This run uses the ASAP7 PDK with modified .lib files. The gates' delay, capacitance and power values were changed, so the results differ from those of the original ASAP7. The other PDK files (.lef, .gds, wire RC) are unchanged.

### src/rtl/arith_arbiter.sv
// arith_arbiter: two requesters share one sequential signed ALU through a
// round-robin arbiter. ADD/SUB finish after one EXEC cycle; MUL (shift-add)
// and DIV (restoring) iterate N cycles on operand magnitudes, then fix signs.
// Optional feature macro ARITH_DIVZERO_ERR_EN: adds the err port and lets a
// divide by zero finish early with result 0 and err=1.
module arith_arbiter #(
  parameter int N = 8
) (
  input  logic           clk,
  input  logic           rst_n,
  input  logic           req0,
  input  logic           req1,
  input  logic [1:0]     op0,
  input  logic [1:0]     op1,
  input  logic [N-1:0]   a0,
  input  logic [N-1:0]   b0,
  input  logic [N-1:0]   a1,
  input  logic [N-1:0]   b1,
  output logic           busy,
  output logic           done,
  output logic           done_id,
  output logic [2*N-1:0] result
`ifdef ARITH_DIVZERO_ERR_EN
  ,
  output logic           err
`endif
);

  localparam int            CW       = $clog2(N);
  localparam logic [CW-1:0] CNT_LAST = CW'(N - 1);
  localparam logic [1:0]    OP_ADD   = 2'b00;
  localparam logic [1:0]    OP_SUB   = 2'b01;
  localparam logic [1:0]    OP_MUL   = 2'b10;
  localparam logic [1:0]    OP_DIV   = 2'b11;

  typedef enum logic [1:0] {IDLE = 2'b00, EXEC = 2'b01, DONE = 2'b10} state_e;

  // Magnitude of a two's-complement value; -2^(N-1) maps to 2^(N-1) unsigned.
  function automatic logic [N-1:0] mag_f(input logic [N-1:0] v);
    return v[N-1] ? (~v + {{(N-1){1'b0}}, 1'b1}) : v;
  endfunction

  function automatic logic [N-1:0] neg_if_f(input logic [N-1:0] v, input logic neg);
    return neg ? (~v + {{(N-1){1'b0}}, 1'b1}) : v;
  endfunction

  function automatic logic [2*N-1:0] neg2_if_f(input logic [2*N-1:0] v, input logic neg);
    return neg ? (~v + {{(2*N-1){1'b0}}, 1'b1}) : v;
  endfunction

  state_e         state_q, state_d;
  logic           ptr_q, ptr_d;
  logic           gnt_q, gnt_d;
  logic [1:0]     op_q, op_d;
  logic [N-1:0]   a_q, a_d, b_q, b_d;
  logic [N-1:0]   m_q, m_d;        // multiplicand or divisor magnitude
  logic [N:0]     x_q, x_d;        // product high half or partial remainder
  logic [N-1:0]   y_q, y_d;        // multiplier / product low half, or dividend / quotient
  logic [CW-1:0]  cnt_q, cnt_d;
  logic           busy_q, busy_d, done_q, done_d, done_id_q, done_id_d;
  logic [2*N-1:0] result_q, result_d;
`ifdef ARITH_DIVZERO_ERR_EN
  logic           err_q, err_d;
`endif

  logic           gnt_s;
  logic [1:0]     op_s;
  logic [N-1:0]   a_s, b_s;
  logic [N:0]     mul_sum_s, mul_x_s, div_sh_s, div_x_s;
  logic [N-1:0]   mul_y_s, div_y_s, quo_s, rem_s;
  logic [2*N-1:0] add_s, sub_s, mul_fin_s;
  logic           dz_s, dz_skip_s, fin_s;
  logic [2*N-1:0] fin_res_s;

  // Round-robin pick: the pointer only matters when both requesters ask.
  always_comb begin
    if (req0 && req1) begin
      gnt_s = ptr_q;
    end else begin
      gnt_s = req1;
    end
    if (gnt_s) begin
      op_s = op1;
      a_s  = a1;
      b_s  = b1;
    end else begin
      op_s = op0;
      a_s  = a0;
      b_s  = b0;
    end
  end

  // One shift-add / restoring-divide iteration plus the sign-corrected finals.
  always_comb begin
    mul_sum_s = x_q + (y_q[0] ? {1'b0, m_q} : {(N+1){1'b0}});
    mul_x_s   = {1'b0, mul_sum_s[N:1]};
    mul_y_s   = {mul_sum_s[0], y_q[N-1:1]};
    div_sh_s  = {x_q[N-1:0], y_q[N-1]};
    if (div_sh_s >= {1'b0, m_q}) begin
      div_x_s = div_sh_s - {1'b0, m_q};
      div_y_s = {y_q[N-2:0], 1'b1};
    end else begin
      div_x_s = div_sh_s;
      div_y_s = {y_q[N-2:0], 1'b0};
    end
    dz_s      = (b_q == {N{1'b0}});
    add_s     = {{N{a_q[N-1]}}, a_q} + {{N{b_q[N-1]}}, b_q};
    sub_s     = {{N{a_q[N-1]}}, a_q} - {{N{b_q[N-1]}}, b_q};
    mul_fin_s = neg2_if_f({mul_x_s[N-1:0], mul_y_s}, a_q[N-1] ^ b_q[N-1]);
    quo_s     = dz_s ? {N{1'b1}} : neg_if_f(div_y_s, a_q[N-1] ^ b_q[N-1]);
    rem_s     = neg_if_f(div_x_s[N-1:0], a_q[N-1]);
`ifdef ARITH_DIVZERO_ERR_EN
    dz_skip_s = dz_s;
`else
    dz_skip_s = 1'b0;
`endif
  end

  // Next-state and datapath update for IDLE/EXEC/DONE.
  always_comb begin
    state_d   = state_q;
    ptr_d     = ptr_q;
    gnt_d     = gnt_q;
    op_d      = op_q;
    a_d       = a_q;
    b_d       = b_q;
    m_d       = m_q;
    x_d       = x_q;
    y_d       = y_q;
    cnt_d     = cnt_q;
    busy_d    = busy_q;
    done_d    = 1'b0;
    done_id_d = done_id_q;
    result_d  = result_q;
    fin_s     = 1'b0;
    fin_res_s = result_q;
`ifdef ARITH_DIVZERO_ERR_EN
    err_d     = err_q;
`endif
    case (state_q)
      IDLE: begin
        if (req0 || req1) begin
          state_d = EXEC;
          busy_d  = 1'b1;
          gnt_d   = gnt_s;
          op_d    = op_s;
          a_d     = a_s;
          b_d     = b_s;
          cnt_d   = {CW{1'b0}};
          x_d     = {(N+1){1'b0}};
          if (op_s == OP_DIV) begin
            m_d = mag_f(b_s);
            y_d = mag_f(a_s);
          end else begin
            m_d = mag_f(a_s);
            y_d = mag_f(b_s);
          end
        end else begin
          state_d = IDLE;
        end
      end
      EXEC: begin
        case (op_q)
          OP_ADD: begin
            fin_s     = 1'b1;
            fin_res_s = add_s;
          end
          OP_SUB: begin
            fin_s     = 1'b1;
            fin_res_s = sub_s;
          end
          OP_MUL: begin
            x_d       = mul_x_s;
            y_d       = mul_y_s;
            cnt_d     = cnt_q + {{(CW-1){1'b0}}, 1'b1};
            fin_s     = (cnt_q == CNT_LAST);
            fin_res_s = mul_fin_s;
          end
          OP_DIV: begin
            if (dz_skip_s) begin
              fin_s     = 1'b1;
              fin_res_s = {(2*N){1'b0}};
            end else begin
              x_d       = div_x_s;
              y_d       = div_y_s;
              cnt_d     = cnt_q + {{(CW-1){1'b0}}, 1'b1};
              fin_s     = (cnt_q == CNT_LAST);
              fin_res_s = {rem_s, quo_s};
            end
          end
          default: begin
            fin_s     = 1'b1;
            fin_res_s = {(2*N){1'b0}};
          end
        endcase
        if (fin_s) begin
          state_d   = DONE;
          done_d    = 1'b1;
          done_id_d = gnt_q;
          result_d  = fin_res_s;
`ifdef ARITH_DIVZERO_ERR_EN
          err_d     = dz_skip_s && (op_q == OP_DIV);
`endif
        end else begin
          state_d = EXEC;
        end
      end
      DONE: begin
        state_d = IDLE;
        busy_d  = 1'b0;
        ptr_d   = ~gnt_q;
      end
      default: begin
        state_d = IDLE;
        busy_d  = 1'b0;
      end
    endcase
  end

  // State and datapath registers; everything clears on reset.
  always_ff @(posedge clk or negedge rst_n) begin
    if (!rst_n) begin
      state_q   <= IDLE;
      ptr_q     <= 1'b0;
      gnt_q     <= 1'b0;
      op_q      <= 2'b00;
      a_q       <= {N{1'b0}};
      b_q       <= {N{1'b0}};
      m_q       <= {N{1'b0}};
      x_q       <= {(N+1){1'b0}};
      y_q       <= {N{1'b0}};
      cnt_q     <= {CW{1'b0}};
      busy_q    <= 1'b0;
      done_q    <= 1'b0;
      done_id_q <= 1'b0;
      result_q  <= {(2*N){1'b0}};
`ifdef ARITH_DIVZERO_ERR_EN
      err_q     <= 1'b0;
`endif
    end else begin
      state_q   <= state_d;
      ptr_q     <= ptr_d;
      gnt_q     <= gnt_d;
      op_q      <= op_d;
      a_q       <= a_d;
      b_q       <= b_d;
      m_q       <= m_d;
      x_q       <= x_d;
      y_q       <= y_d;
      cnt_q     <= cnt_d;
      busy_q    <= busy_d;
      done_q    <= done_d;
      done_id_q <= done_id_d;
      result_q  <= result_d;
`ifdef ARITH_DIVZERO_ERR_EN
      err_q     <= err_d;
`endif
    end
  end

  assign busy    = busy_q;
  assign done    = done_q;
  assign done_id = done_id_q;
  assign result  = result_q;
`ifdef ARITH_DIVZERO_ERR_EN
  assign err     = err_q;
`endif

endmodule
### config.mk
export PLATFORM = asap7
export DESIGN_NAME = arith_arbiter
export DESIGN_NICKNAME = d
export VERILOG_FILES = /design/src/rtl/arith_arbiter.sv
export SDC_FILE = /design/constraint.sdc
export NUM_CORES = 1
export LEC_CHECK = 0
export BUFFER_PORTS_ARGS = -buffer_cell BUFx2_ASAP7_75t_R
export CORE_MARGIN = 2.5
export CORE_UTILIZATION = 55
export CORNER = TC
export DETAILED_ROUTE_END_ITERATION = 10
export GPL_TIMING_DRIVEN = 0
export HOLD_SLACK_MARGIN = 6.0
export PLACE_DENSITY = 0.74
export RECOVER_POWER = 50
export SYNTH_ARGS = -nofsm -noshare
export SYNTH_HDL_FRONTEND = slang
export SYNTH_SLANG_ARGS = --single-unit
export TC_NLDM_LIB_FILES = /design/modified/asap7sc7p5t_AO_RVT_TT_nldm_211120.lib /design/modified/asap7sc7p5t_INVBUF_RVT_TT_nldm_220122.lib /design/modified/asap7sc7p5t_OA_RVT_TT_nldm_211120.lib /design/modified/asap7sc7p5t_SIMPLE_RVT_TT_nldm_211120.lib /design/modified/asap7sc7p5t_SEQ_RVT_TT_nldm_220123.lib
### constraint.sdc
# times in ps, capacitances in fF
create_clock -name clk -period 660 [get_ports clk]
set_input_delay 66 -clock clk [delete_from_list [all_inputs] [get_ports clk]]
set_output_delay 66 -clock clk [all_outputs]
set_load 0.5 [all_outputs]
### asap7_excerpts/config.mk
# Some lines of asap7/config.mk
# A value set with ?= is a default, which the design's own settings replace.
export DONT_USE_CELLS          = *x1p*_ASAP7* *xp*_ASAP7*
export DONT_USE_CELLS          += SDF* ICG*
export MIN_ROUTING_LAYER       ?= M2
export MIN_CLK_ROUTING_LAYER   ?= M4
export MAX_ROUTING_LAYER       ?= M7
### asap7_excerpts/tech.lef
# Some lines of asap7/lef/asap7_tech_1x_201209.lef
LAYER M1
  TYPE ROUTING ;
  DIRECTION VERTICAL ;
  PITCH 0.036 ;
  WIDTH 0.018 ;
END M1
LAYER M2
  TYPE ROUTING ;
  DIRECTION HORIZONTAL ;
  WIDTH 0.018 ;
  PITCH 0.045 0.036 ;
END M2
LAYER M3
  TYPE ROUTING ;
  DIRECTION VERTICAL ;
  PITCH 0.036 ;
  WIDTH 0.018 ;
END M3
LAYER M4
  TYPE ROUTING ;
  DIRECTION HORIZONTAL ;
  PITCH 0.048 ;
  WIDTH 0.024 ;
END M4
LAYER M5
  TYPE ROUTING ;
  DIRECTION VERTICAL ;
  PITCH 0.048 ;
  WIDTH 0.024 ;
END M5
LAYER M6
  TYPE ROUTING ;
  DIRECTION HORIZONTAL ;
  PITCH 0.064 ;
  WIDTH 0.032 ;
END M6
LAYER M7
  TYPE ROUTING ;
  DIRECTION VERTICAL ;
  PITCH 0.064 ;
  WIDTH 0.032 ;
  TYPE ROUTING ;
  DIRECTION VERTICAL ;
END M7
# Some lines of asap7/lef/asap7sc7p5t_28_R_1x_220121a.lef
SITE asap7sc7p5t
  CLASS CORE ;
  SIZE 0.054 BY 0.270 ;
END asap7sc7p5t
### asap7_excerpts/setRC.tcl
# Some lines of asap7/setRC.tcl
# kohm/um and fF/um, for estimates until the routed wires are extracted.
set_layer_rc -layer M2 -resistance 4.62311E-02 -capacitance 1.84542E-01
set_layer_rc -layer M3 -resistance 3.63251E-02 -capacitance 1.53955E-01
set_layer_rc -layer M4 -resistance 2.03083E-02 -capacitance 1.89434E-01
set_layer_rc -layer M5 -resistance 1.93005E-02 -capacitance 1.71593E-01
set_layer_rc -layer M6 -resistance 1.18619E-02 -capacitance 1.76146E-01
set_layer_rc -layer M7 -resistance 1.25311E-02 -capacitance 1.47030E-01
set_wire_rc -signal -resistance 3.23151E-02 -capacitance 1.73323E-01
set_wire_rc -clock -resistance 5.13971E-02 -capacitance 1.44549E-01
### asap7_excerpts/modified/cells.lib
/* Modified .lib (not the original ASAP7 values) */
/* Excerpt of the modified library that the flow read. It holds, for a selection of cell families,
   the type with the most total area after synthesis of run 1. It also covers part of the worst
   setup path after synthesis of run 1. Some of that path's arcs have their delay table, with only
   the index points near the path's slews and loads. Of an arc's conditions, only those that set its
   delay on the path are kept. The other tables are samples, cut to their first index points. All
   files have the units and conditions of the first. Everything else is left out. */
/* /design/modified/asap7sc7p5t_AO_RVT_TT_nldm_211120.lib (modified) */
library (asap7sc7p5t_AO_RVT_TT_nldm_211120) {
  delay_model : table_lookup;
  capacitive_load_unit (1,ff);
  leakage_power_unit : "1pW";
  time_unit : "1ps";
  voltage_unit : "1V";
  nom_voltage : 0.7;
  lu_table_template (delay_template_7x7_x1) {
    variable_1 : input_net_transition;
    variable_2 : total_output_net_capacitance;
  }
  power_lut_template (power_template_7x7_x1) {
    variable_1 : input_transition_time;
    variable_2 : total_output_net_capacitance;
  }
  cell (AO21x1_ASAP7_75t_R) {
    area : 0.08748;
    leakage_power () {
      value : 214.759;
    }
    pin (Y) {
      direction : output;
      function : "(A1 * A2) + (B)";
      internal_power () {
        related_pin : "B";
        when : "(!A1 * !A2)";
        rise_power (power_template_7x7_x1) {
          index_1 ("5, 10, 20");
          index_2 ("0.72, 1.44, 2.88");
          values ( \
            "0.0707504, 0.0735882, 0.0759115", \
            "0.0678384, 0.0705159, 0.0729246", \
            "0.0649852, 0.0672418, 0.0702814" \
          );
        }
      }
    }
    pin (A1) {
      direction : input;
      capacitance : 0.817357;
      rise_capacitance : 0.817357;
      fall_capacitance : 0.804794;
    }
    pin (A2) {
      direction : input;
      capacitance : 0.837929;
      rise_capacitance : 0.837929;
      fall_capacitance : 0.837327;
    }
    pin (B) {
      direction : input;
      capacitance : 0.838983;
      rise_capacitance : 0.82983;
      fall_capacitance : 0.838983;
    }
  }
  cell (AO221x1_ASAP7_75t_R) {
    area : 0.1458;
    pin (Y) {
      direction : output;
      function : "(A1 * A2) + (B1 * B2) + (C)";
      timing () {
        related_pin : "A2";
        timing_sense : positive_unate;
        timing_type : combinational;
        when : "(A1 * !B1 * !B2 * !C)";
        cell_rise (delay_template_7x7_x1) {
          index_1 ("10, 20");
          index_2 ("0.72, 1.44, 2.88");
          values ( \
            "18.2671, 20.7424, 25.0477", \
            "19.7826, 22.2611, 26.5698" \
          );
        }
      }
    }
    pin (A1) {
      direction : input;
      capacitance : 0.693708;
      rise_capacitance : 0.683434;
      fall_capacitance : 0.693708;
    }
    pin (A2) {
      direction : input;
      capacitance : 0.643281;
      rise_capacitance : 0.640026;
      fall_capacitance : 0.643281;
    }
    pin (B1) {
      direction : input;
      capacitance : 0.761219;
      rise_capacitance : 0.760938;
      fall_capacitance : 0.761219;
    }
    pin (B2) {
      direction : input;
      capacitance : 0.712882;
      rise_capacitance : 0.712882;
      fall_capacitance : 0.704725;
    }
    pin (C) {
      direction : input;
      capacitance : 0.708037;
      rise_capacitance : 0.69862;
      fall_capacitance : 0.708037;
    }
  }
}
/* /design/modified/asap7sc7p5t_INVBUF_RVT_TT_nldm_220122.lib (modified) */
library (asap7sc7p5t_INVBUF_RVT_TT_nldm_211120) {
  lu_table_template (delay_template_7x7_x1) {
    variable_1 : input_net_transition;
    variable_2 : total_output_net_capacitance;
  }
  cell (BUFx2_ASAP7_75t_R) {
    area : 0.0729;
    leakage_power () {
      value : 331.515;
    }
    pin (Y) {
      direction : output;
      function : "A";
      timing () {
        related_pin : "A";
        timing_sense : positive_unate;
        timing_type : combinational;
        cell_fall (delay_template_7x7_x1) {
          index_1 ("10, 20, 40, 80");
          index_2 ("5.76, 11.52");
          values ( \
            "31.052, 41.6018", \
            "34.8969, 45.5579", \
            "42.1892, 52.7815", \
            "52.4299, 63.1365" \
          );
        }
      }
    }
    pin (A) {
      direction : input;
      capacitance : 0.705248;
      rise_capacitance : 0.705248;
      fall_capacitance : 0.705184;
    }
  }
  cell (INVx1_ASAP7_75t_R) {
    area : 0.04374;
    leakage_power () {
      value : 114.084;
    }
    pin (Y) {
      direction : output;
      function : "!A";
      timing () {
        related_pin : "A";
        timing_sense : negative_unate;
        timing_type : combinational;
        cell_rise (delay_template_7x7_x1) {
          index_1 ("5, 10");
          index_2 ("0.72, 1.44");
          values ( \
            "5.45665, 7.77459", \
            "6.87249, 9.17656" \
          );
        }
      }
    }
    pin (A) {
      direction : input;
      capacitance : 0.942291;
      rise_capacitance : 0.942291;
      fall_capacitance : 0.941863;
    }
  }
}
/* /design/modified/asap7sc7p5t_OA_RVT_TT_nldm_211120.lib (modified) */
library (asap7sc7p5t_OA_RVT_TT_nldm_211120) {
  lu_table_template (delay_template_7x7_x1) {
    variable_1 : input_net_transition;
    variable_2 : total_output_net_capacitance;
  }
  cell (OA211x2_ASAP7_75t_R) {
    area : 0.11664;
    pin (Y) {
      direction : output;
      function : "(A1 * B * C) + (A2 * B * C)";
      timing () {
        related_pin : "A1";
        timing_sense : positive_unate;
        timing_type : combinational;
        cell_fall (delay_template_7x7_x1) {
          index_1 ("10, 20");
          index_2 ("1.44, 2.88");
          values ( \
            "38.1683, 42.7293", \
            "40.8857, 45.4708" \
          );
        }
      }
    }
    pin (A1) {
      direction : input;
      capacitance : 0.551544;
      rise_capacitance : 0.545929;
      fall_capacitance : 0.551544;
    }
    pin (A2) {
      direction : input;
      capacitance : 0.584106;
      rise_capacitance : 0.583816;
      fall_capacitance : 0.584106;
    }
    pin (B) {
      direction : input;
      capacitance : 0.445008;
      rise_capacitance : 0.445008;
      fall_capacitance : 0.43793;
    }
    pin (C) {
      direction : input;
      capacitance : 0.457033;
      rise_capacitance : 0.457033;
      fall_capacitance : 0.447317;
    }
  }
  cell (OA21x2_ASAP7_75t_R) {
    area : 0.10206;
    leakage_power () {
      value : 353.866;
    }
    pin (Y) {
      direction : output;
      function : "(A1 * B) + (A2 * B)";
    }
    pin (A1) {
      direction : input;
      capacitance : 0.626793;
      rise_capacitance : 0.618274;
      fall_capacitance : 0.626793;
    }
    pin (A2) {
      direction : input;
      capacitance : 0.660927;
      rise_capacitance : 0.659834;
      fall_capacitance : 0.660927;
    }
    pin (B) {
      direction : input;
      capacitance : 0.647099;
      rise_capacitance : 0.647099;
      fall_capacitance : 0.638575;
    }
  }
}
/* /design/modified/asap7sc7p5t_SIMPLE_RVT_TT_nldm_211120.lib (modified) */
library (asap7sc7p5t_SIMPLE_RVT_TT_nldm_211120) {
  lu_table_template (delay_template_7x7_x1) {
    variable_1 : input_net_transition;
    variable_2 : total_output_net_capacitance;
  }
  power_lut_template (power_template_7x7_x1) {
    variable_1 : input_transition_time;
    variable_2 : total_output_net_capacitance;
  }
  cell (AND2x2_ASAP7_75t_R) {
    area : 0.08748;
    leakage_power () {
      value : 284.593;
    }
    pin (Y) {
      direction : output;
      function : "(A * B)";
      timing () {
        related_pin : "A";
        timing_sense : positive_unate;
        timing_type : combinational;
        cell_rise (delay_template_7x7_x1) {
          index_1 ("5, 10, 20");
          index_2 ("1.44, 2.88");
          values ( \
            "21.5838, 25.5638", \
            "22.9292, 26.8972", \
            "25.4934, 29.4546" \
          );
        }
      }
    }
    pin (A) {
      direction : input;
      capacitance : 0.502659;
      rise_capacitance : 0.502659;
      fall_capacitance : 0.488907;
    }
    pin (B) {
      direction : input;
      capacitance : 0.547375;
      rise_capacitance : 0.547066;
      fall_capacitance : 0.547375;
    }
  }
  cell (FAx1_ASAP7_75t_R) {
    area : 0.20412;
    leakage_power () {
      value : 277.968;
    }
    pin (CON) {
      direction : output;
      function : "(!A * !B) + (!A * !CI) + (!B * !CI)";
      timing () {
        related_pin : "B";
        timing_sense : negative_unate;
        timing_type : combinational;
        when : "(!A * CI)";
        cell_rise (delay_template_7x7_x1) {
          index_1 ("10, 20");
          index_2 ("2.88, 5.76");
          values ( \
            "35.7494, 56.2039", \
            "38.6619, 59.2197" \
          );
        }
      }
    }
    pin (SN) {
      direction : output;
      function : "(A * B * !CI) + (A * !B * CI) + (!A * B * CI) + (!A * !B * !CI)";
    }
    pin (A) {
      direction : input;
      capacitance : 1.93658;
      rise_capacitance : 1.93269;
      fall_capacitance : 1.93658;
    }
    pin (B) {
      direction : input;
      capacitance : 2.11651;
      rise_capacitance : 2.11561;
      fall_capacitance : 2.11651;
    }
    pin (CI) {
      direction : input;
      capacitance : 1.58413;
      rise_capacitance : 1.58184;
      fall_capacitance : 1.58413;
    }
  }
  cell (NAND2x1_ASAP7_75t_R) {
    area : 0.08748;
    leakage_power () {
      value : 141.415;
    }
    pin (Y) {
      direction : output;
      function : "(!A) + (!B)";
      timing () {
        related_pin : "A";
        timing_sense : negative_unate;
        timing_type : combinational;
        cell_rise (delay_template_7x7_x1) {
          index_1 ("5, 10");
          index_2 ("0.72, 1.44");
          values ( \
            "10.6884, 13.7415", \
            "12.4553, 15.6086" \
          );
        }
      }
    }
    pin (A) {
      direction : input;
      capacitance : 1.12881;
      rise_capacitance : 1.12881;
      fall_capacitance : 1.08753;
    }
    pin (B) {
      direction : input;
      capacitance : 1.12898;
      rise_capacitance : 1.12728;
      fall_capacitance : 1.12898;
    }
  }
  cell (NOR2x1_ASAP7_75t_R) {
    area : 0.08748;
    leakage_power () {
      value : 162.484;
    }
    pin (Y) {
      direction : output;
      function : "(!A * !B)";
      timing () {
        related_pin : "A";
        timing_sense : negative_unate;
        timing_type : combinational;
        cell_fall (delay_template_7x7_x1) {
          index_1 ("20, 40");
          index_2 ("0.72, 1.44, 2.88");
          values ( \
            "8.87965, 10.6774, 13.8432", \
            "11.771, 14.2934, 18.2423" \
          );
        }
      }
    }
    pin (A) {
      direction : input;
      capacitance : 1.15156;
      rise_capacitance : 1.1083;
      fall_capacitance : 1.15156;
    }
    pin (B) {
      direction : input;
      capacitance : 1.16976;
      rise_capacitance : 1.16976;
      fall_capacitance : 1.16692;
    }
  }
  cell (OR2x2_ASAP7_75t_R) {
    area : 0.08748;
    leakage_power () {
      value : 183.227;
    }
    pin (Y) {
      direction : output;
      function : "(A) + (B)";
      timing () {
        related_pin : "B";
        timing_sense : positive_unate;
        timing_type : combinational;
        cell_fall (delay_template_7x7_x1) {
          index_1 ("20, 40, 80, 160");
          index_2 ("1.44, 2.88, 5.76");
          values ( \
            "21.0377, 23.6745, 28.0629", \
            "25.6149, 28.2913, 32.702", \
            "32.0744, 34.8702, 39.4202", \
            "40.8895, 43.919, 48.6836" \
          );
        }
      }
    }
    pin (A) {
      direction : input;
      capacitance : 0.60806;
      rise_capacitance : 0.59455;
      fall_capacitance : 0.60806;
    }
    pin (B) {
      direction : input;
      capacitance : 0.624917;
      rise_capacitance : 0.624917;
      fall_capacitance : 0.623471;
    }
  }
  cell (TIEHIx1_ASAP7_75t_R) {
    area : 0.04374;
    leakage_power () {
      value : 1.23633;
    }
    pin (H) {
      direction : output;
      function : "1";
    }
  }
  cell (XNOR2x2_ASAP7_75t_R) {
    area : 0.16038;
    leakage_power () {
      value : 536.939;
    }
    pin (Y) {
      direction : output;
      function : "(A * B) + (!A * !B)";
      timing () {
        related_pin : "A";
        timing_sense : negative_unate;
        timing_type : combinational;
        when : "!B";
        cell_rise (delay_template_7x7_x1) {
          index_1 ("10, 20, 40");
          index_2 ("2.88, 5.76");
          values ( \
            "39.6305, 46.735", \
            "42.6163, 49.7102", \
            "47.4605, 54.5612" \
          );
        }
      }
      internal_power () {
        related_pin : "B";
        when : "!A";
        rise_power (power_template_7x7_x1) {
          index_1 ("5, 10, 20");
          index_2 ("1.44, 2.88");
          values ( \
            "0.470103, 0.477628", \
            "0.466303, 0.473515", \
            "0.460706, 0.467918" \
          );
        }
      }
    }
    pin (A) {
      direction : input;
      capacitance : 1.30336;
      rise_capacitance : 1.29765;
      fall_capacitance : 1.30336;
    }
    pin (B) {
      direction : input;
      capacitance : 1.26007;
      rise_capacitance : 1.26007;
      fall_capacitance : 1.11993;
    }
  }
}
/* /design/modified/asap7sc7p5t_SEQ_RVT_TT_nldm_220123.lib (modified) */
library (asap7sc7p5t_SEQ_RVT_TT_nldm_220123) {
  lu_table_template (delay_template_7x7) {
    variable_1 : input_net_transition;
    variable_2 : total_output_net_capacitance;
  }
  power_lut_template (passive_power_template_7x1) {
    variable_1 : input_transition_time;
  }
  cell (DFFASRHQNx1_ASAP7_75t_R) {
    area : 0.37908;
    leakage_power () {
      value : 363.579;
    }
    pin (QN) {
      direction : output;
      function : "IQN";
      timing () {
        related_pin : "CLK";
        timing_sense : non_unate;
        timing_type : rising_edge;
        cell_fall (delay_template_7x7) {
          index_1 ("5, 10");
          index_2 ("0.72, 1.44");
          values ( \
            "40.2836, 44.7624", \
            "41.6014, 46.0906" \
          );
        }
      }
    }
    pin (CLK) {
      direction : input;
      capacitance : 0.671204;
      rise_capacitance : 0.671204;
      fall_capacitance : 0.668589;
      internal_power () {
        when : "(!D * !RESETN * !SETN * !QN)";
        rise_power (passive_power_template_7x1) {
          index_1 ("5, 10, 20");
          values ( \
            "0.226962, 0.224492, 0.220344" \
          );
        }
      }
    }
    pin (D) {
      direction : input;
      capacitance : 0.814435;
      rise_capacitance : 0.814435;
      fall_capacitance : 0.810195;
    }
    pin (RESETN) {
      direction : input;
      capacitance : 1.0727;
      rise_capacitance : 1.0727;
      fall_capacitance : 1.06912;
    }
    pin (SETN) {
      direction : input;
      capacitance : 1.5652;
      rise_capacitance : 1.562;
      fall_capacitance : 1.5652;
    }
    ff (IQN,IQNN) {
      clear : "!SETN";
      clocked_on : "CLK";
      next_state : "!D";
      preset : "!RESETN";
    }
  }
}
Results with the modified .lib:
## Use of the excerpt's cells after synthesis of run 1

Cells by type:

| cell type | number | area of all instances (um2) |
|---|---|---|
| DFFASRHQNx1 | 68 | 25.777 |
| XNOR2x2 | 39 | 6.255 |
| AO21x1 | 70 | 6.124 |
| OA21x2 | 59 | 6.022 |
| NAND2x1 | 66 | 5.774 |
| AND2x2 | 47 | 4.112 |
| OA211x2 | 34 | 3.966 |
| INVx1 | 73 | 3.193 |
| BUFx2 | 42 | 3.062 |
| FAx1 | 14 | 2.858 |
| OR2x2 | 27 | 2.362 |
| AO221x1 | 15 | 2.187 |
| NOR2x1 | 19 | 1.662 |
| TIEHIx1 | 1 | 0.044 |
| types not in the excerpt (34) | 198 | 24.392 |
| total | 772 | 97.788 |

## Slew, load and delay along the worst setup path after synthesis of run 1

OpenSTA, ideal clock, no wires.

| launch | value |
|---|---|
| path type | reg2reg |
| clock arrival at the launching flip-flop | 0.0 ps |

Arc by arc:

| cell type | pins | edge in and out | input slew (ps) | fanout | load capacitance (fF) | arc delay (ps) | arrival at the output (ps) |
|---|---|---|---|---|---|---|---|
| DFFASRHQNx1 | CLK to QN | rise to fall | 0.0 | 1 | 0.71 | 38.9 | 38.9 |
| BUFx2 | A to Y | fall to fall | 16.2 | 8 | 7.00 | 35.7 | 74.6 |
| BUFx2 | A to Y | fall to fall | 30.2 | 10 | 7.45 | 41.7 | 116.3 |
| BUFx2 | A to Y | fall to fall | 32.1 | 10 | 8.50 | 44.4 | 160.7 |
| OR2x2 | B to Y | fall to fall | 35.8 | 1 | 2.12 | 25.9 | 186.6 |
| FAx1 | B to CON | fall to rise | 10.8 | 5 | 4.81 | 49.7 | 236.3 |
| FAx1 | CI to CON | rise to fall | 94.7 | 4 | 3.22 | 50.3 | 286.6 |
| OR2x2 | B to Y | fall to fall | 61.9 | 1 | 1.02 | 28.4 | 315.0 |
| MAJx2 | C to Y | fall to fall | 8.9 | 3 | 1.89 | 26.8 | 341.8 |
| OA211x2 | A2 to Y | fall to fall | 12.7 | 1 | 0.55 | 36.2 | 378.0 |
| OA211x2 | A1 to Y | fall to fall | 14.5 | 1 | 1.30 | 39.0 | 417.0 |
| XNOR2x2 | A to Y | fall to rise | 17.5 | 3 | 3.53 | 43.5 | 460.5 |
| NOR2x1 | A to Y | rise to fall | 25.2 | 1 | 0.84 | 10.0 | 470.4 |
| AO21x1 | A2 to Y | fall to fall | 9.7 | 1 | 1.29 | 15.2 | 485.6 |
| XOR2x2 | B to Y | fall to rise | 9.5 | 1 | 0.64 | 37.8 | 523.4 |
| AO221x1 | A2 to Y | rise to rise | 11.0 | 1 | 0.65 | 18.2 | 541.6 |
| OA21x2 | B to Y | rise to rise | 8.9 | 1 | 0.81 | 24.5 | 566.0 |

| at the end point | value |
|---|---|
| data arrival time | 566.0 ps |
| data required time | 643.8 ps |
| slack | 77.7 ps |

Results with the modified .lib:
==> impl_metrics.json, run 1 <==
{
  "outcome": "finished clean",
  "clock_sinks": 68,
  "grt_pass1_vias": 6897,
  "final_core_util_pct": 63.5,
  "synth-main-ff-cell": "DFFASRHQNx1",
  "hp-class": "input pin to flop",
  "clock-root-buffer": "BUFx4",
  "use_m2_pct": 19.3,
  "ys_seq_area_share_pct": 26.4,
  "clk_pin_slew_worst_paths_ps": 33,
  "grtUsagem4_pct": 3.05,
  "whs_endpoint": "op_q[1]$_DFFE_PN0P_",
  "avgRoutedWirePerCell_um": 2.29,
  "drt_pre_antenna_iters": 4,
  "grt_max_degree": 28,
  "area_growth_pct": 11.9,
  "mostFrequentLayoutCells": "BUFx2, INVx1, AO21x1",
  "drv_cap": 0,
  "cts_tree": "done",
  "ir_drop_uv": 3520,
  "grt_pass1_wl_um": 3600,
  "final_nets": 964,
  "clk_latency_ps": 78,
  "routed_wl_um": 2320,
  "yosys_warnings": 1,
  "fp-row-count": 48,
  "dp_hpwl_um": 1890,
  "cts_max_path_buffers": 2,
  "crit_fanout": 10,
  "critPathKind": "flop to flop",
  "vias_per_cell": 7.56,
  "fin_skew_ps": 5.94,
  "regToRegSetupSlack_ps": 18,
  "power.density_mw_per_mm2": 12800,
  "antenna_cells": 0,
  "grt.overflow.total": 0,
  "dieArea_um2": 336,
  "hp-start": "op1[1]",
  "io_buffers": 57,
  "worst_slew_pin_slew_ps": 182,
  "arrival_ps": 705,
  "fmax_mhz": 1560,
  "grt-busiest-layer": "M2",
  "initialDrtViolationCount": 192,
  "via_count": 7642,
  "finalMaxSlewViolations": 0,
  "io_pins": 59,
  "reg2reg_depth": 16,
  "fin_setup_tns_ps": 0,
  "synth_area_leaders": "DFFASRHQNx1, XNOR2x2, AO21x1, OA21x2, NAND2x1",
  "cts-htree-levels": 3,
  "dpl_worst_slack_ps": 26.3,
  "crit_required_ps": 724,
  "placed_area_um2": 108,
  "fp.dieH_um": 18.3,
  "whs_path_depth": 4,
  "fin_area_um2": 109,
  "crit_path_end_kind": "flop",
  "rsz0062_at_grt": "false",
  "coreArea_um2": 172,
  "synthArstFlopShare_pct": 100,
  "post_synth.cell_area_avg_um2": 0.127,
  "cp-start-kind": "flop",
  "hold_buffers": 1,
  "finalHoldViolCount": 0,
  "layout_commonest_cell": "BUFx2",
  "start_util_pct": 56.8,
  "drive_gt1_share_pct": 41.3,
  "synth_top_cell_by_area": "DFFASRHQNx1",
  "final.setup.worst_slack_ps": 18.2,
  "r2r_start": "y_q[0]$_DFFE_PN0P_",
  "yosys.area.top_type_share_pct": 26.4,
  "finalCriticalPeriod_ps": 642,
  "drc_errors": 0,
  "ant_nets": 0,
  "gp_congestion": 0.588,
  "timing.rr.end": "result[15]$_DFFE_PN0P_",
  "setup_viol": 0,
  "finalCritPeriodShare_pct": 97.2,
  "yosysUniqueCellTypes": 48,
  "cts-buffers-inserted": 9,
  "die_w_um": 18.3,
  "syn_area_um2": 97.8,
  "grt.total_usage_pct": 8.16,
  "ctsResizeCount": 0,
  "grt.m3_usage_pct": 15.2,
  "maxSlewHeadroom_pct": 43.0,
  "postCtsSetupBuffers": 0,
  "ys_seq_elements": 68,
  "synthCells": 772,
  "p_leak_nw": 142
}
-- critical path, stage by stage, from the launching register on --
cell	delay, ps
DFFASRHQNx1	47
BUFx2	37
BUFx2	48
BUFx2	54
OR2x2	29
FAx1	58
FAx1	58
OR2x2	30
MAJx2	28
OA211x2	37
OA211x2	41
XNOR2x2	46
NOR2x1	11
AO21x1	15
XOR2x2	38
AO221x1	18
OA21x2	25
-- area by class of cell --
| type | count | area, um2 |
|---|---|---|
| Clock buffer | 10 | 1.04 |
| Sequential cell | 68 | 25.8 |
| Tap cell | 96 | 2.80 |
| Tie cell | 68 | 2.97 |
| Inverter | 76 | 3.37 |
| Fill cell | 964 | 62.8 |
| Clock inverter | 6 | 0.467 |
| Buffer | 51 | 4.11 |
| Multi-Input combinational cell | 576 | 64.5 |
| Timing Repair Buffer | 60 | 4.37 |
-- cells by family after synthesis --
| family | count (synthesis) | share of synthesized area, % |
|---|---|---|
| AND/OR/NAND/NOR | 238 | 22.1 |
| AO/OA/AOI/OAI | 252 | 29.2 |
| buffers and inverters | 127 | 7.65 |
| flip-flops | 68 | 26.4 |
| XOR/XNOR | 63 | 10.5 |
| adder cells (fa/ha/maj) | 23 | 4.13 |
| other | 1 | 0.0447 |
-- where the power goes --
part | switching [mW] | total, mW | internal [mW]
logic | 0.660 | 1.07 | 0.410
clock network | 0.0646 | 0.0875 | 0.0229
registers | 0.0707 | 0.247 | 0.176
total | 0.795 | 1.40 | 0.609
-- Yosys cell counts, types with 3 or more instances --
library cell and count:
INVx1 73, AO21x1 70, DFFASRHQNx1 68, NAND2x1 66, OA21x2 59, AND2x2 47, BUFx2 42, XNOR2x2 39
OA211x2 34, OR2x2 27, OR3x1 26, AND3x1 24, NOR2x1 19, OAI21x1 18, AOI21x1 16, AO221x1 15
FAx1 14, XOR2x2 14, OR4x1 10, MAJx2 9, XNOR2x1 9, AO32x1 8, AND4x1 6, AO22x1 5
AOI22x1 5, AND5x1 4, BUFx3 4, BUFx6f 4, AO31x2 3, INVx2 3, NOR3x1 3, OA221x2 3
OA22x2 3, OAI22x1 3
-- registers in the layout (all words and copies together), names as in the netlist --
| name | flops |
|---|---|
| a_q | 8 |
| b_q | 8 |
| busy | 1 |
| cnt_q | 3 |
| done | 1 |
| done_id | 1 |
| gnt_q | 1 |
| m_q | 8 |
| op_q | 2 |
| ptr_q | 1 |
| result | 16 |
| state_q | 1 |
| x_q | 9 |
| y_q | 8 |
-- per-stage QoR --
stage | hold WS, ps | power (mW) | std cells
2_1_floorplan | 49.7 | 1.17 | 839
4_1_cts | 23.1 | 1.40 | 1011
6_report | 32.5 | 1.40 | 1011
3_5_place_dp | 53.6 | 1.31 | 994
3_3_place_gp | 53.3 | 1.30 | 992
5_1_grt | 29.4 | 1.46 | 1011
-- how the worst max path moves through the flow --
stage,from,endpoint,cells past startpoint
6_report,y_q[0]$_DFFE_PN0P_,result[15]$_DFFE_PN0P_,16
5_1_grt,y_q[0]$_DFFE_PN0P_,result[15]$_DFFE_PN0P_,16
4_1_cts,y_q[0]$_DFFE_PN0P_,result[15]$_DFFE_PN0P_,16
3_5_place_dp,y_q[0]$_DFFE_PN0P_,result[15]$_DFFE_PN0P_,16
3_3_place_gp,y_q[0]$_DFFE_PN0P_,result[15]$_DFFE_PN0P_,16
2_1_floorplan,y_q[0]$_DFFE_PN0P_,result[15]$_DFFE_PN0P_,16
-- per-layer routing --
metal / vias to the layer above / wire [um]
M1: 2845 / -
M2: 4168 / 874
M3: 565 / 1070
M4: 62 / 300
M5: 2 / 75
M6: 0 / 1
M7: - / 0
Power figures use the tool's default switching activity.
==> run 2: changes to the inputs <==
--- a/config.mk
+++ b/config.mk
@@ -5,6 +5,7 @@
 export SDC_FILE = /design/constraint.sdc
 export NUM_CORES = 1
 export LEC_CHECK = 0
+export ABC_AREA = 1
 export BUFFER_PORTS_ARGS = -buffer_cell BUFx2_ASAP7_75t_R
 export CORE_MARGIN = 2.5
 export CORE_UTILIZATION = 55
@@ -12,6 +13,7 @@
 export DETAILED_ROUTE_END_ITERATION = 10
 export GPL_TIMING_DRIVEN = 0
 export HOLD_SLACK_MARGIN = 6.0
+export MAX_ROUTING_LAYER = M5
 export PLACE_DENSITY = 0.74
 export RECOVER_POWER = 50
 export SYNTH_ARGS = -nofsm -noshare
Results with the modified .lib:
==> run 2 against run 1 <==
Compared with the run above:
- area after synthesis up 0.89%
- count of clock-buffer cells in the layout increased by 1
- combinational power rose by 4%
- sequential power rose by 3%
- register-to-register slack gained 150 ps
- utilization is 0.24 points higher
- cell count rose by 8.9%
- via count decreased by 4.8%
- flip-flop and latch count unchanged
- sequential share of layout area decreased by 0.18 points
- first-iteration DRC count down 31%
- die area rose by 0.64%
- critical endpoint is now result[12]$_DFFE_PN0P_
- highest routed layer is now M5
==> impl_metrics.json, run 2 <==
{
  "dieArea_um2": 338,
  "post_synth.cell_area_avg_um2": 0.115,
  "regToRegSetupSlack_ps": 167,
  "grt_pass1_wl_um": 3330,
  "finalCritPeriodShare_pct": 74.7,
  "hp-start": "a1[2]",
  "clock_sinks": 68,
  "syn_area_um2": 98.7,
  "final_cells": 1101,
  "critPathKind": "flop to flop",
  "maxSlewHeadroom_pct": 34.5,
  "antenna_cells": 0,
  "ys_seq_area_share_pct": 26.1,
  "drive_gt1_share_pct": 21.3,
  "worst_slew_pin_slew_ps": 210,
  "cts-htree-levels": 3,
  "yosys.area.top_type_share_pct": 26.1,
  "cts-buffers-inserted": 9,
  "finalCriticalPeriod_ps": 493,
  "crit_required_ps": 725,
  "dp_hpwl_um": 1740,
  "reg2reg_depth": 12,
  "drc_errors": 0,
  "timing.rr.end": "result[12]$_DFFE_PN0P_",
  "final.setup.worst_slack_ps": 167,
  "start_util_pct": 57.1,
  "dpl_worst_slack_ps": 172,
  "initialDrtViolationCount": 132,
  "synth_most_common_cell": "NOR2x1",
  "crit_path_end_kind": "flop",
  "grt_max_degree": 32,
  "fp.dieH_um": 18.4,
  "via_count": 7277,
  "outcome": "finished clean",
  "finalMaxSlewViolations": 0,
  "avgRoutedWirePerCell_um": 1.91,
  "die_w_um": 18.4,
  "rsz0062_at_grt": "false",
  "cts_tree": "done",
  "fillCellCount": 1020,
  "grt.overflow.total": 0,
  "arrival_ps": 558,
  "grt.total_usage_pct": 9.83,
  "largest_reg_flops": 16,
  "clock-root-buffer": "BUFx4",
  "io_buffers": 58,
  "clk_pin_slew_worst_paths_ps": 34,
  "r2r_start": "y_q[0]$_DFFE_PN0P_",
  "fin_skew_ps": 6.10,
  "finalHoldViolCount": 0,
  "dp.cells": 1084,
  "hp-class": "input pin to flop",
  "p_leak_nw": 132,
  "routed_wl_um": 2100,
  "drt_pre_antenna_iters": 3,
  "setup_viol": 0,
  "ir_drop_uv": 3190,
  "mostFrequentLayoutCells": "NOR2x1, INVx1, AO21x1",
  "cts_max_path_buffers": 2,
  "ys_seq_elements": 68,
  "crit_fanout": 10,
  "whs_path_depth": 4,
  "layout_commonest_cell": "NOR2x1",
  "whs_endpoint": "a_q[2]$_DFFE_PN0P_",
  "synthArstFlopShare_pct": 100,
  "drv_cap": 0,
  "gp_congestion": 0.619,
  "postCtsSetupBuffers": 0,
  "area_growth_pct": 11.7,
  "yosys_warnings": 1,
  "synth_area_leaders": "DFFASRHQNx1, NOR2x1, AO21x1, INVx1, AOI21x1",
  "fp-row-count": 48,
  "coreArea_um2": 173,
  "grt_pass1_vias": 6511,
  "fmax_mhz": 2030,
  "fin_setup_tns_ps": 0,
  "cp-start-kind": "flop",
  "io_pins": 59,
  "clk_latency_ps": 78,
  "synth-main-ff-cell": "DFFASRHQNx1",
  "power.density_mw_per_mm2": 13100,
  "yosysUniqueCellTypes": 40,
  "vias_per_cell": 6.61,
  "final_nets": 1054,
  "ctsResizeCount": 0,
  "synthCells": 861,
  "synth_top_cell_by_area": "DFFASRHQNx1",
  "ant_nets": 0,
  "yosys-top-cells-count": "NOR2x1, INVx1, AO21x1"
}
[run 2: worst max-delay path by stage]
stage / from / end / slack, ps
6_report: y_q[0]$_DFFE_PN0P_ / result[12]$_DFFE_PN0P_ / 167
3_5_place_dp: y_q[0]$_DFFE_PN0P_ / result[12]$_DFFE_PN0P_ / 172
3_3_place_gp: y_q[0]$_DFFE_PN0P_ / result[12]$_DFFE_PN0P_ / 174
5_1_grt: y_q[0]$_DFFE_PN0P_ / result[12]$_DFFE_PN0P_ / 156
4_1_cts: y_q[0]$_DFFE_PN0P_ / result[12]$_DFFE_PN0P_ / 166
2_1_floorplan: y_q[0]$_DFFE_PN0P_ / result[12]$_DFFE_PN0P_ / 222
[run 2: critical path: stages (launching register included)]
cell and delay [ps]:
DFFASRHQNx1 60, BUFx2 50, NOR2x1 15, AND2x2 25
INVx1 9, FAx1 33, FAx1 134, NAND3x1 67
NOR3x1 22, NOR2x1 13, OA21x2 29, NOR3x1 10
AOI21x1 9
[run 2: repair_timing]
action	CTS	global route
setup endpoints to repair	0	0
hold endpoints to repair	16	0
hold buffers	1	0
[run 2: cell type report]
| class | instances | area [um2] | area share [%] |
|---|---|---|---|
| buffer | 34 | 2.87 | 2.61 |
| sequential | 68 | 25.8 | 23.4 |
| clock buffer | 11 | 1.11 | 1.01 |
| inverter | 170 | 7.67 | 6.96 |
| clock inverter | 5 | 0.437 | 0.397 |
| timing repair buffer | 61 | 4.45 | 4.03 |
| tap | 96 | 2.80 | 2.54 |
| tie | 68 | 2.97 | 2.70 |
| multi-input combinational | 588 | 62.2 | 56.4 |
[run 2: power by group]
group,switching (mW),internal (mW)
Combinational,0.798,0.308
Clock,0.0649,0.0238
Sequential,0.0781,0.176
Total,0.941,0.508
[run 2: cell families (layout without fill, tap and decap cells)]
family | count (synthesis) | count (layout) | share of synthesized area (%)
AND/OR/NAND/NOR | 310 | 310 | 30.4
AO/OA/AOI/OAI | 242 | 242 | 26.2
buffers and inverters | 204 | 281 | 10.8
flip-flops | 68 | 68 | 26.1
XOR/XNOR | 19 | 19 | 3.09
adder cells (fa/ha/maj) | 17 | 17 | 3.30
other | 1 | 68 | 0.0443
[run 2: through the flow]
step / hold slack (ps) / util, % / power [mW] / instance area, um2
3_5_place_dp: 46.1 / 63.3 / 1.36 / 109
5_1_grt: 18.3 / 63.8 / 1.51 / 110
6_report: 20.7 / 63.8 / 1.45 / 110
2_1_floorplan: 44.6 / - / 1.22 / 102
4_1_cts: 15.4 / 64.2 / 1.45 / 111
3_3_place_gp: 45.8 / 62.8 / 1.35 / 109
[run 2: routing by layer]
layer / share of wire [%] / vias to the layer above / GRT usage, % / routed length (um)
M1: - / 2914 / - / -
M2: 38 / 3878 / 17.9 / 804
M3: 46 / 458 / 14.2 / 959
M4: 14 / 27 / 3.21 / 300
M5: 1.6 / 0 / 1.51 / 34
M6: 0 / 0 / - / 0
M7: 0 / - / - / 0
==> run 3: changes to the inputs <==
--- a/config.mk
+++ b/config.mk
@@ -14,7 +14,7 @@
 export GPL_TIMING_DRIVEN = 0
 export HOLD_SLACK_MARGIN = 6.0
 export MAX_ROUTING_LAYER = M5
-export PLACE_DENSITY = 0.74
+export PLACE_DENSITY = 0.77
 export RECOVER_POWER = 50
 export SYNTH_ARGS = -nofsm -noshare
 export SYNTH_HDL_FRONTEND = slang
==> constraint.sdc (replaced) <==
# times in ps, capacitances in fF
create_clock -name clk -period 415 [get_ports clk]
set_input_delay 41.5 -clock clk [delete_from_list [all_inputs] [get_ports clk]]
set_output_delay 41.5 -clock clk [all_outputs]
set_load 0.5 [all_outputs]
Results with the modified .lib:
==> run 3 against run 2 <==
Compared with the run above:
- the run now ends with setup timing unresolved
- clock power increased by 54%
- critical endpoint is now result[8]$_DFFE_PN0P_
- setup slack lost 170 ps
- largest cell class unchanged
- largest power group unchanged
- via count up 2.2%
- cell count rose by 3.3%
- sequential share of layout area decreased by 0.68 points
- utilization increased by 1.9 points
==> impl_metrics.json, run 3 (synthesized netlist as in run 2, its figures left out) <==
{
  "outcome": "finished, violations left",
  "drc_errors": 0,
  "fmax_mhz": 2380,
  "maxSlewHeadroom_pct": 52.6,
  "final_nets": 1091,
  "seq_power_share_pct": 17.2,
  "finalMaxSlewViolations": 0,
  "m2_length_um": 820,
  "m3WireLength_um": 978,
  "vias_per_cell": 6.54,
  "start_util_pct": 57.1,
  "crit_path_top_delay_cell": "DFFASRHQNx1",
  "clk_pin_slew_worst_paths_ps": 34,
  "clock-root-buffer": "BUFx4",
  "setup_viol": 5,
  "power.density_mw_per_mm2": 20800,
  "power.total_mw": 2.36,
  "reg2reg_depth": 16,
  "via_count": 7435,
  "initialDrtViolationCount": 131,
  "hold_ws_ps": 8.77,
  "wl_m4_um": 297,
  "ant_nets": 0,
  "dp_hpwl_um": 1740,
  "area_growth_pct": 15.1,
  "grt.overflow.total": 0,
  "coreArea_um2": 173,
  "cts_tree": "done",
  "gp_congestion": 0.620,
  "die_w_um": 18.4,
  "crit_required_ps": 486,
  "sw_frac_of_total_pct": 64.3,
  "crit_chain": "NOR2x1, INVx2, FAx1, OA21x2, OA22x2, FAx1, FAx1, INVx1, FAx1, AO21x1, NOR2x1, OR3x1, BUFx6f, INVx2, AND3x1, AOI21x1",
  "fin_skew_ps": 6.12,
  "p_comb_share_pct": 77.0,
  "finalHoldViolCount": 0,
  "dieArea_um2": 338,
  "r2r_start": "a_q[0]$_DFFE_PN0P_",
  "finalCritPeriodShare_pct": 101,
  "grt_pass1_wl_um": 3390,
  "crit_start": "a_q[0]$_DFFE_PN0P_",
  "mostFrequentLayoutCells": "NOR2x1, INVx1, AO21x1",
  "fillCellCount": 1022,
  "io_pins": 59,
  "arrival_ps": 492,
  "antenna_cells": 0,
  "drive_gt1_share_pct": 24.5,
  "clock_sinks": 68,
  "rsz0062_at_grt": "true",
  "regToRegSetupSlack_ps": -6,
  "avgRoutedWirePerCell_um": 1.86,
  "drv_cap": 0,
  "cp-start-kind": "flop",
  "finalCriticalPeriod_ps": 421,
  "worst_slew_pin_slew_ps": 152,
  "max_stage_delay_ps": 63,
  "p_switching_mw": 1.52,
  "largest_reg_flops": 16,
  "grt.total_usage_pct": 9.93,
  "power_frac_clock_pct": 5.8,
  "grt_max_degree": 23,
  "grt_pass1_vias": 6605,
  "final.setup.worst_slack_ps": -5.95,
  "violations": "setup timing",
  "io_buffers": 58,
  "timing.rr.end": "result[8]$_DFFE_PN0P_",
  "cts-htree-levels": 3,
  "p_int_mw": 0.841,
  "clk_latency_ps": 78,
  "crit_path_end": "result[8]$_DFFE_PN0P_",
  "final_core_util_pct": 65.7,
  "p_leak_nw": 142,
  "drt_pre_antenna_iters": 3,
  "hp-class": "input pin to flop",
  "cpMostUsedCell": "FAx1",
  "fp.dieH_um": 18.4,
  "cts-buffers-inserted": 9,
  "ir_drop_uv": 5300,
  "routed_wl_um": 2120,
  "cts_max_path_buffers": 2,
  "layout_commonest_cell": "NOR2x1",
  "crit_path_end_kind": "flop",
  "critPathKind": "flop to flop",
  "fp-row-count": 48,
  "crit_fanout": 8
}
[run 3: cell types whose count changed in the layout (fill, tap and decap cells not counted), sizes merged]
cell	delta
BUF	+35
INV	+1
[run 3: worst max-delay path, delay by kind of cell (launching register included)]
family	cells	cell delay, ps
flops	1	63
buf+inv	4	59
simple gates	4	81
fa+ha+maj	4	113
compound gates	4	97
[run 3: per-layer routing]
layer	share of wire [%]	vias up	global-route usage [%]
M7	0	-	-
M1	-	2987	-
M4	14	19	3.21
M5	1.1	0	1.30
M6	0	0	-
M2	39	4013	18.1
M3	46	416	14.5
[run 3: how the worst min path moves through the flow]
| stage | startpoint | endpoint | slack [ps] | cells past startpoint |
|---|---|---|---|---|
| after floorplan | rst_n | a_q[0]$_DFFE_PN0P_ | 25 | 0 |
| after global placement | result[10]$_DFFE_PN0P_ | result[10]$_DFFE_PN0P_ | 46 | 1 |
| after detailed placement | result[10]$_DFFE_PN0P_ | result[10]$_DFFE_PN0P_ | 46 | 1 |
| after CTS | op0[1] | op_q[1]$_DFFE_PN0P_ | 6 | 5 |
| after global routing | op0[1] | op_q[1]$_DFFE_PN0P_ | 6 | 5 |
| final | op0[0] | op_q[0]$_DFFE_PN0P_ | 9 | 5 |
[run 3: final cells by class]
class,instances,area (um2),share of cell area [%]
tap,96,2.80,2.47
clock buffer,9,0.919,0.809
sequential,68,25.8,22.7
clock inverter,6,0.496,0.437
multi-input combinational,588,62.3,54.9
buffer,34,3.12,2.75
tie,68,2.97,2.62
inverter,170,7.73,6.81
timing repair buffer,98,7.44,6.55
[run 3: per-stage QoR]
stage	cell area (um2)	setup WS, ps	setup TNS (ps)	cells
floorplan	102	-14.7	-45.5	928
global placement	109	-46.1	-276	1082
detailed placement	110	-43.3	-247	1085
CTS	113	-8.64	-15.1	1128
global route	114	-20.5	-125	1137
finish	114	-5.95	-17.4	1137
[run 3: timing repair]
| action | 4_1_cts | 5_1_grt |
|---|---|---|
| endpoints found under the setup margin | 9 | 7 |
| resized for setup | 1 | 2 |
| hold buffers | 16 | 1 |
| pin swaps | 7 | 10 |
| endpoints found under the hold margin | 24 | 1 |
| setup buffers | 12 | 8 |
[run 3: power groups by stage]
| stage | Sequential (mW) | Clock (mW) | Combinational [mW] |
|---|---|---|---|
| finish | 0.404 | 0.137 | 1.82 |
| global route | 0.411 | 0.146 | 1.91 |
| CTS | 0.405 | 0.140 | 1.79 |
| detailed placement | 0.411 | 0 | 1.76 |
| global placement | 0.410 | 0 | 1.75 |
| floorplan | 0.397 | 0 | 1.56 |
